### src/rtl/ib_fetch_pkg.sv
// Shared definitions for the instruction-buffer fetch unit: FSM states, IB entry layout, reset PC.
// Latency: n/a (types and constants only).
// Backpressure: n/a; the IB FIFO depth lives here so producer and consumer agree on it.
package ib_fetch_pkg;

    localparam int          IB_FIFO_DEPTH = 15;
    localparam int          IB_ENTRY_W    = 65;
    localparam int          IB_ADEL_BIT   = 64;
    localparam logic [31:0] IB_RESET_PC   = 32'hBFC0_0000;

    typedef enum logic [2:0] {
        ST_IDLE        = 3'd0,
        ST_REQ         = 3'd1,
        ST_WAIT        = 3'd2,
        ST_PUSH        = 3'd3,
        ST_CANCEL_REQ  = 3'd4,
        ST_CANCEL_WAIT = 3'd5,
        ST_HALT        = 3'd6
    } fetch_state_t;

    // IB entry: {adel[64], pc[63:32], inst[31:0]}
    typedef struct packed {
        logic        adel;
        logic [31:0] pc;
        logic [31:0] inst;
    } ib_entry_t;

endpackage

### src/rtl/ib_fetch.sv
// Instruction fetch: issues one bus read at a time from pc and pushes {adel, pc, inst} into the IB FIFO.
// Latency: push two cycles after inst_addr_ok with zero-wait memory; one fetch every 4 cycles.
// Backpressure: fifo_full is only honoured in IDLE, so an accepted request always owns a FIFO slot.
module ib_fetch
    import ib_fetch_pkg::*;
#(
    parameter logic [31:0] RESET_PC = IB_RESET_PC
) (
    input  logic                  clk,
    input  logic                  rst,
    input  logic                  flush,
    input  logic [31:0]           flush_pc,
    output logic                  inst_req,
    output logic [31:0]           inst_addr,
    input  logic                  inst_addr_ok,
    input  logic                  inst_data_ok,
    input  logic [31:0]           inst_rdata,
    input  logic                  fifo_full,
    output logic                  fifo_w_en,
    output logic [IB_ENTRY_W-1:0] fifo_in
);

    fetch_state_t state_q, state_d;
    logic [31:0]  pc_q, pc_d;
    logic [31:0]  stale_q, stale_d;   // address still owed to the bus after a flush in REQ
    ib_entry_t    entry_q, entry_d;

    // State register; reset wins over everything and abandons any outstanding request.
    always_ff @(posedge clk) begin
        if (rst) begin
            state_q <= ST_IDLE;
        end else begin
            state_q <= state_d;
        end
    end

    // Datapath registers: fetch pc, stale request address, registered IB entry.
    always_ff @(posedge clk) begin
        if (rst) begin
            pc_q    <= RESET_PC;
            stale_q <= '0;
            entry_q <= '0;
        end else begin
            pc_q    <= pc_d;
            stale_q <= stale_d;
            entry_q <= entry_d;
        end
    end

    // Next-state and datapath update; a flush always reloads pc, cancelled responses are drained.
    always_comb begin
        state_d = state_q;
        pc_d    = pc_q;
        stale_d = stale_q;
        entry_d = entry_q;
        case (state_q)
            ST_IDLE: begin
                if (flush) begin
                    pc_d = flush_pc;
                end else if (!fifo_full) begin
                    if (pc_q[1:0] != 2'b00) begin
                        entry_d = '{adel: 1'b1, pc: pc_q, inst: 32'h0};
                        state_d = ST_PUSH;
                    end else begin
                        state_d = ST_REQ;
                    end
                end
            end
            ST_REQ: begin
                if (flush) begin
                    pc_d = flush_pc;
                    if (inst_addr_ok) begin
                        state_d = ST_CANCEL_WAIT;
                    end else begin
                        // Bus protocol requires the un-accepted address to stay put.
                        stale_d = pc_q;
                        state_d = ST_CANCEL_REQ;
                    end
                end else if (inst_addr_ok) begin
                    state_d = ST_WAIT;
                end
            end
            ST_WAIT: begin
                if (flush) begin
                    pc_d    = flush_pc;
                    state_d = inst_data_ok ? ST_IDLE : ST_CANCEL_WAIT;
                end else if (inst_data_ok) begin
                    entry_d = '{adel: 1'b0, pc: pc_q, inst: inst_rdata};
                    pc_d    = pc_q + 32'd4;
                    state_d = ST_PUSH;
                end
            end
            ST_PUSH: begin
                if (flush) begin
                    pc_d    = flush_pc;
                    state_d = ST_IDLE;
                end else begin
                    state_d = entry_q.adel ? ST_HALT : ST_IDLE;
                end
            end
            ST_CANCEL_REQ: begin
                if (flush) begin
                    pc_d = flush_pc;
                end
                if (inst_addr_ok) begin
                    state_d = inst_data_ok ? ST_IDLE : ST_CANCEL_WAIT;
                end
            end
            ST_CANCEL_WAIT: begin
                if (flush) begin
                    pc_d = flush_pc;
                end
                if (inst_data_ok) begin
                    state_d = ST_IDLE;
                end
            end
            ST_HALT: begin
                if (flush) begin
                    pc_d    = flush_pc;
                    state_d = ST_IDLE;
                end
            end
            default: begin
                state_d = ST_IDLE;
            end
        endcase
    end

    assign inst_req  = !rst && ((state_q == ST_REQ) || (state_q == ST_CANCEL_REQ));
    assign inst_addr = (state_q == ST_CANCEL_REQ) ? stale_q : pc_q;
    assign fifo_w_en = !rst && !flush && (state_q == ST_PUSH);
    assign fifo_in   = entry_q;

endmodule
### config.mk
export PLATFORM = ihp-sg13g2
export DESIGN_NAME = ib_fetch
export DESIGN_NICKNAME = d
export VERILOG_FILES = /design/src/rtl/ib_fetch_pkg.sv /design/src/rtl/ib_fetch.sv
export SDC_FILE = /design/constraint.sdc
export NUM_CORES = 1
export LEC_CHECK = 0
export BUFFER_PORTS_ARGS = -buffer_cell sg13g2_buf_2
export CORE_UTILIZATION = 50
export DETAILED_ROUTE_END_ITERATION = 6
export PLACE_DENSITY_LB_ADDON = 0.25
export SYNTH_ARGS = -nofsm -noshare
export SYNTH_HDL_FRONTEND = slang
export SYNTH_SLANG_ARGS = --single-unit
export TNS_END_PERCENT = 100
### constraint.sdc
create_clock -name clk -period 1.6 [get_ports clk]
set_input_delay 0.24 -clock clk [delete_from_list [all_inputs] [get_ports clk]]
set_output_delay 0.24 -clock clk [all_outputs]
set_load 0.05 [all_outputs]
---- After elaboration in Yosys (flattened, before gate mapping) ----
Index checks and enable logic that the tools add are counted.
word-level totals
  register bits after elaboration ......... 132
  bits in latches ......................... 0
  RAM bits ................................ 0
  output and inout bits ................... 99
  memories kept ........................... 0
  input bits .............................. 70
  bits in read-only memories .............. 0
  word-level logic and storage cells ...... 66
cells by class
  equal/unequal tests ..................... 17
  add/subtract/negate cells ............... 1
  $lt $le $gt $ge ......................... 0
  divide/modulo/power cells ............... 0
  multiply operators ...................... 0
  shifts and indexed selects .............. 0
  reductions and logical operators ........ 15
  bitwise gates (word level) .............. 1
  mux-type cells .......................... 26
operators by type and width
  kind                     number
  $mux W65                 5
  $pmux W65 S2             1
  $mux W32                 4
  $pmux W32 S2             1
  $mux W3                  12
  $add A32 B3 Y32 const B  1
  $pmux W3 S7              1
  $ne A2 B2 Y1 const B     8
  $eq A3 B3 Y1 const B     3
  $reduce_and A7 Y1        1
  $eq A3 B2 Y1 const B     2
  $ne A3 B3 Y1 const B     2
  $reduce_and A3 Y1        2
  $reduce_and A6 Y1        1
  $reduce_bool A2 Y1       3
  $reduce_or A6 Y1         1
  $eq A3 B1 Y1 const B     1
  $logic_and A1 B1 Y1      3
  $logic_not A3 Y1         1
  $logic_not A1 Y1         2
  $mux W2                  1
  $ne A2 B1 Y1 const B     1
  $logic_or A1 B1 Y1       1
  $mux W1                  1
  $not A1 Y1               1

---- Depth between registers and ports, before layout ----
Gate-level depths: netlist of run 1.
  word-level depth ........................ 5
  gate-level depth with buffers ........... 9
  mapped depth without buffers ............ 5

---- Worst setup path before layout of run 1 ----
Ideal clock, no wire load.
  path type ............................... flip-flop to output port
  from .................................... register state_q[1]
  to ...................................... output inst_addr[10]
  buffers on the path ..................... 3
  data arrival time ....................... 1.088 ns
  stages on the path, launching flop included .. 7
  path slack .............................. 0.272 ns
  cell sequence ........................... dfrbpq_1 buf_2 buf_1 nor2_1 nand2_1 buf_1 mux2_1
on the way
  longest elaborated chain between the ends .. 2
RTL lines
  item                      line             source
  start: declaration        ib_fetch.sv:23   fetch_state_t state_q, state_d;
  start signal: assignment  ib_fetch.sv:33   state_q <= state_d;
  $eq A3 B3 Y1              ib_fetch.sv:130  assign inst_addr = (state_q == ST_CANCEL_REQ) ? stale_q : pc_q;
  $mux W32                  ib_fetch.sv:130
  end: declaration          ib_fetch.sv:14   output logic [31:0] inst_addr,
Every way passes these cells.

---- Worst setup path after layout of run 1 ----
  from .................................... register state_q[0]
  to ...................................... output inst_addr[12]
Same word-level chain as after synthesis.

==> key figures, run 1 <==
Status
  – Outcome: complete, but fails checks
  – Violated checks: max-fanout violations

Floorplan
  – Die area: 0.0380 sq mm
  – Die H: 195 um
  – Initial core utilization: 51.7%
  – Die span in x: 195 um
  – Core ar.: 0.0247 sq mm
  – Number of top-level pins: 169
  – Rows: 41
  – Tap Count: 0

Pwr
  – Internal power: 8.55 mW
  – Pwr/cell area: 652 mW/mm^2
  – Tot Pwr: 11.2 mW
  – Lkg Pwr: 586 nW
  – Clk pwr share: 37.3%
  – Logic pwr share: 19.1%
  – VDD IR max: 16400 uV
  – Flop pwr share: 43.6%
  – Switching Share: 23.7%
  – Reported net switching power: 2.66 mW

Clock network
  – Clock tree from TritonCTS: done
  – Hold Buf Count CTS: 0
  – CTS buffer count: 49
  – Root Buffer: buf_8
  – CTS Sinks: 132
  – Clock insertion delay at the later pin of the skew report: 0.37 ns
  – Clock buffer depth: 3
  – H-tree depth: 5
  – Clock transition at path regs: 0.02 ns

Global routing
  – Gr ovfl total: 0
  – Initial antenna violation count: 0
  – Largest net degree at the start of global routing: 17
  – Global-route wire length before repair: 46.8 mm
  – Vias in the first global route: 6845
  – Total track usage: 10.5%

Logic synthesis
  – Seq/Total Area, Yosys: 50.6%
  – Synth area leader: dfrbpq_1
  – Netlist cell types: 33
  – Mean post-synth cell area: 15.8 sq um
  – Synth area leaders: dfrbpq_1 51%, nand2_1 8.8%, a21oi_1 6.6%
  – Top-area cell type share of the netlist area: 50.6%
  – FF+latch count, synth: 132
  – Post-Synthesis Cells: 809
  – Yosys warning count: 1
  – Post-Synthesis Cell Area: 0.0128 sq mm

STA
  – Final hold vios: 0
  – Hold Slack: 0.0486 ns
  – Relative slew slack: 84.6%
  – F_max: 651 MHz
  – Slew Limit Fails: 0
  – Final setup violation count: 0
  – Period utilization: 95.9%
  – Max-fanout violation count: 1
  – Min cycle time layout: 1.53 ns
  – Final Skew: 0.00731 ns
  – Worst Max-Slew Pin Slew: 0.385 ns

Route
  – Post-route ant nets: 0
  – Drt pass-1 iters: 4
  – Starting DRT DRC Count: 419
  – DR vias: 6870
  – WL final: 30.5 mm
  – DRC errors left: 0
  – Vias/cell: 5.73
  – Detailed-route wire length per cell: 25.5 um

Setup path
  – Setup crit start kind: register
  – Worst setup path class: reg -> out
  – Worst setup EP type: primary output
  – CP required: 1.36 ns
  – Arrival @ worst endpoint: 1.29 ns
  – CP Max Fanout: 8
  – R2r setup slk: 0.15 ns

Final layout
  – Layout area overhead: 34.7%
  – Most frequent cells in the layout: 177 x buf_2, 154 x nand2_1, 132 x tiehi, 131 x dfrbpq_1, 94 x buf_1
  – Fin nets: 1266
  – Most common cell after layout, fill and taps aside: buf_2
  – Diode count: 0
  – Share of post-route cells with drive strength above 1: 21.9%

Flow run
  – Max-cap violations: 0

Placement
  – HPWL after DPL: 23.5 mm
  – RePlAce Congestion: 0.582
  – Port bufs: 168

Min path
  – HP Class: in -> reg
-- power by group through the flow --
stage | registers, mW | clock network [mW] | logic [mW]
global placement | 4.91 | 0 | 2.00
CTS | 4.88 | 4.21 | 2.10
detailed placement | 4.91 | 0 | 2.02
global route | 4.90 | 4.37 | 2.30
floorplan | 4.96 | 0 | 1.36
finish | 4.89 | 4.18 | 2.14
-- state kept, by name, summed over array words and instances (netlist names) --
register  count
fifo_in      65
pc_q         32
stale_q      32
state_q       3
-- critical path: stages (launching register included) --
cell	delay, ns
dfrbpq_2	0.24
nor2_2	0.07
nand2_2	0.05
buf_2	0.11
buf_4	0.13
mux2_1	0.18
buf_2	0.15
-- timing repair --
item	in CTS	in global routing
setup endpoints to repair	25	32
setup buffers	0	2
endpoints found under the hold margin	0	0
pin swaps	0	2
gates resized for setup	14	15
-- synth_stat cells (all sizes together) --
master  number
and2        19
o21ai       39
tiehi        1
inv         19
nand2b       2
a21oi       93
a21o         5
nand3b       1
dfrbpq     132
a221oi      11
a22oi       43
or4          3
nand3       18
mux4         1
nor3        21
or2         10
nor2b        7
and4         5
or3          2
buf         92
and3         5
nand2      155
nor4        19
xnor2        1
mux2        34
nand4       12
nor2        59
-- stage by stage --
| stage | cell area, sq um | std cells | setup TNS [ns] | util [%] | worst slack [ns] |
|---|---|---|---|---|---|
| after global routing | 17200 | 1198 | -0.00225 | 69.6 | -0.00225 |
| after global placement | 15500 | 1143 | 0 | 62.8 | 0.148 |
| after detailed placement | 15500 | 1143 | 0 | 62.8 | 0.0792 |
| after floorplan | 13700 | 940 | 0 | - | 0.272 |
| after CTS | 17100 | 1196 | 0 | 69.2 | 0.00617 |
| final | 17200 | 1198 | 0 | 69.6 | 0.0650 |
-- per-layer routing --
metal	track usage [%]	vias to the layer above	wire length, um
Metal1	-	3543	-
Metal2	27.5	3137	16300
Metal3	15.9	190	13100
Metal4	0	0	1130
Metal5	0	-	0
-- worst paths after layout --
kind	to	depth (start not counted)	startpoint
worst min register to register	stale_q[21]	2	stale_q[21]
worst max-delay path	inst_addr[12]	6	state_q[0]
worst min-delay path	pc_q[0]	3	flush_pc[0]
worst max register to register	pc_q[16]	7	pc_q[10]
-- cell families after synthesis --
group,count (synthesis),share of synthesized area (%)
other cells,1,0.0568
compound gates,191,14.8
mux,35,5.13
flops,132,50.6
xor+xnor,1,0.114
buf+inv,111,6.96
simple gates,338,22.3
-- area by class of cell --
cell class	count	area [sq um]
timing repair buffer	297	2720
fill	1172	7500
clock buffer	49	1500
sequential	132	6470
clock inverter	4	21.8
tie	132	958
multi-input combinational	565	5420
inverter	19	105
No activity file was read; power rests on OpenSTA's default activity.
==> inputs of run 2 (changes only) <==
Settings changed: BUFFER_PORTS_ARGS -buffer_cell sg13g2_buf_2 to -buffer_cell sg13g2_buf_4, CORE_UTILIZATION 50 to 40.
==> run 2 against run 1 <==
- the run still ends with max-fanout violations unresolved
- sequential cell count is the same
- power grew 2.7%
- first-iteration DRC count grew 12%
- sequential share of layout area shrank 2.3 points
- clock-buffer cell count is the same
- worst setup slack gained 0.025 ns
- critical path type unchanged
==> key figures, run 2 (synthesis gave the netlist of run 1 again) <==
Clock network
  – Root Buffer: buf_8
  – CTS Sinks: 132 (unchanged)
  – Clock tree from TritonCTS: done
  – Clock buffer depth: 3 (unchanged)
  – Clock transition at path regs: 0.03 ns (about the same)
  – H-tree depth: 5 (unchanged)
  – Clock insertion delay at the later pin of the skew report: 0.37 ns (about the same)
  – CTS buffer count: 49 (unchanged)
  – Hold Buf Count CTS: 0 (unchanged)

Pwr
  – Pwr/cell area: 629 mW/mm^2 (-3.5%)
  – Tot Pwr: 11.5 mW (+2.7%)
  – VDD IR max: 11900 uV (-27%)
  – Lkg Pwr: 922 nW (+57%)

Setup path
  – Worst setup EP type: primary output
  – Setup crit start kind: register
  – R2R Path End: pc_q[28]
  – Arrival @ worst endpoint: 1.27 ns (-0.02 ns)
  – Worst r2r src: pc_q[12]
  – CP Max Fanout: 8 (unchanged)
  – Worst setup path class: reg -> out
  – Worst R2R Path Depth: 7 (unchanged)
  – CP required: 1.36 ns (about the same)
  – R2r setup slk: 0.16 ns (about the same)

Global routing
  – Vias in the first global route: 7004 (+2.3%)
  – Largest net degree at the start of global routing: 17 (unchanged)
  – Initial antenna violation count: 0 (unchanged)
  – Global-route wire length before repair: 48.0 mm (+2.6%)
  – Total track usage: 9.21% (-1.3 points)
  – Gr ovfl total: 0 (unchanged)

Route
  – WL Metal2: 16.5 mm (+1.4%)
  – Starting DRT DRC Count: 471 (+12%)
  – Vias/cell: 5.62 (-2.0%)
  – Post-route ant nets: 0 (unchanged)
  – Detailed-route wire length per cell: 26.3 um (+3.3%)
  – DR vias: 6769 (-1.5%)
  – Drt pass-1 iters: 5 (+1)
  – DRC errors left: 0 (unchanged)
  – Metal4 WL post-DR: 729 um (-35%)
  – Top Layer Used: Metal4
  – DR WL Metal3: 14.4 mm (+10%)
  – WL final: 31.6 mm (+3.8%)

Floorplan
  – Die area: 0.0457 sq mm (+20%)
  – Die H: 214 um (+9.7%)
  – Tap Count: 0 (unchanged)
  – Die span in x: 214 um (+9.7%)
  – Number of top-level pins: 169 (unchanged)
  – Core ar.: 0.0310 sq mm (+25%)
  – Rows: 46 (+12%)
  – Initial core utilization: 41.2% (-10 points)

STA
  – F_max: 662 MHz (+1.7%)
  – Final Skew: 0.00664 ns (-0.000675 ns)
  – Slew Limit Fails: 0 (unchanged)
  – Hold Slack: 0.0421 ns (-0.00655 ns)
  – Min cycle time layout: 1.51 ns (-0.0250 ns)
  – Final hold vios: 0 (unchanged)
  – Period utilization: 94.4% (-1.6 points)
  – Final setup violation count: 0 (unchanged)
  – Relative slew slack: 86.4% (+1.8 points)
  – Setup TNS: 0 ns (unchanged)
  – Worst Max-Slew Pin Slew: 0.341 ns (-0.0447 ns)
  – Max-fanout violation count: 1 (unchanged)

Placement
  – HPWL after DPL: 24.8 mm (+5.6%)
  – RePlAce Congestion: 0.571 (-1.9%)
  – Port bufs: 168 (unchanged)

Final layout
  – Most frequent cells in the layout: 155 x buf_4, 154 x nand2_1, 132 x tiehi, 130 x dfrbpq_1, 101 x buf_1
  – Most common cell after layout, fill and taps aside: buf_4
  – Max reg flops: 65 (unchanged)
  – Share of post-route cells with drive strength above 1: 21.7% (-0.19 points)
  – Layout area overhead: 43.4%
  – Diode count: 0 (unchanged)
  – Fin nets: 1272 (+0.47%)

Status
  – Violated checks: max-fanout violations
  – Outcome: complete, but fails checks

Min path
  – HP Class: in -> reg
  – Hold_sp: flush_pc[1]
  – Hold Path Sink: pc_q[1]
  – Hold Crit Depth: 3 (unchanged)

Flow run
  – Max-cap violations: 0 (unchanged)
==> run 2: layer usage <==
layer / vias to the layer above / track usage [%]
Metal5: - / 0
Metal1: 3555 / -
Metal2: 3068 / 22.5
Metal4: 0 / 0
Metal3: 146 / 15.0
==> run 2: worst max-delay path, stage by stage (launching register included) <==
cell,delay [ns]
dfrbpq_2,0.20
buf_8,0.09
nor2_2,0.06
nand2_2,0.09
buf_8,0.11
buf_4,0.09
mux2_1,0.16
buf_8,0.10
==> run 2: cell type report <==
| type | instances | area, sq um |
|---|---|---|
| Fill cell | 1684 | 12600 |
| Inverter | 19 | 105 |
| Sequential cell | 132 | 6470 |
| Tie cell | 132 | 958 |
| Clock buffer | 49 | 1500 |
| Multi-Input combinational cell | 565 | 5410 |
| Timing Repair Buffer | 303 | 3840 |
| Clock inverter | 4 | 21.8 |
==> run 2: timing repair <==
action,4_1_cts,5_1_grt
pin swaps,0,1
setup endpoints to repair,24,25
endpoints found under the hold margin,0,0
setup buffers,0,7
resized for setup,13,23
==> run 2: worst max-delay path by stage <==
| stage | end | startpoint | slack, ns |
|---|---|---|---|
| floorplan | inst_addr[10] | state_q[1] | 0.27 |
| global placement | pc_q[21] | pc_q[12] | 0.19 |
| detailed placement | pc_q[21] | pc_q[12] | 0.17 |
| CTS | inst_addr[5] | state_q[0] | 0.01 |
| global route | inst_addr[29] | state_q[1] | -0.006 |
| finish | inst_addr[27] | state_q[1] | 0.09 |
==> run 2: metrics by stage <==
stage	cell area, sq um	setup WS, ns	util (%)	std cells
after global placement	16500	0.191	53.2	1144
after floorplan	13700	0.272	-	940
final	18300	0.0900	59.2	1204
after detailed placement	16500	0.166	53.2	1144
after global routing	18300	-0.00647	59.2	1204
after CTS	18100	0.00971	58.3	1197
==> run 2: power by group <==
group | switching [mW] | internal, mW
combinational | 1.34 | 1.08
sequential | 0.137 | 4.76
clock | 1.24 | 2.97
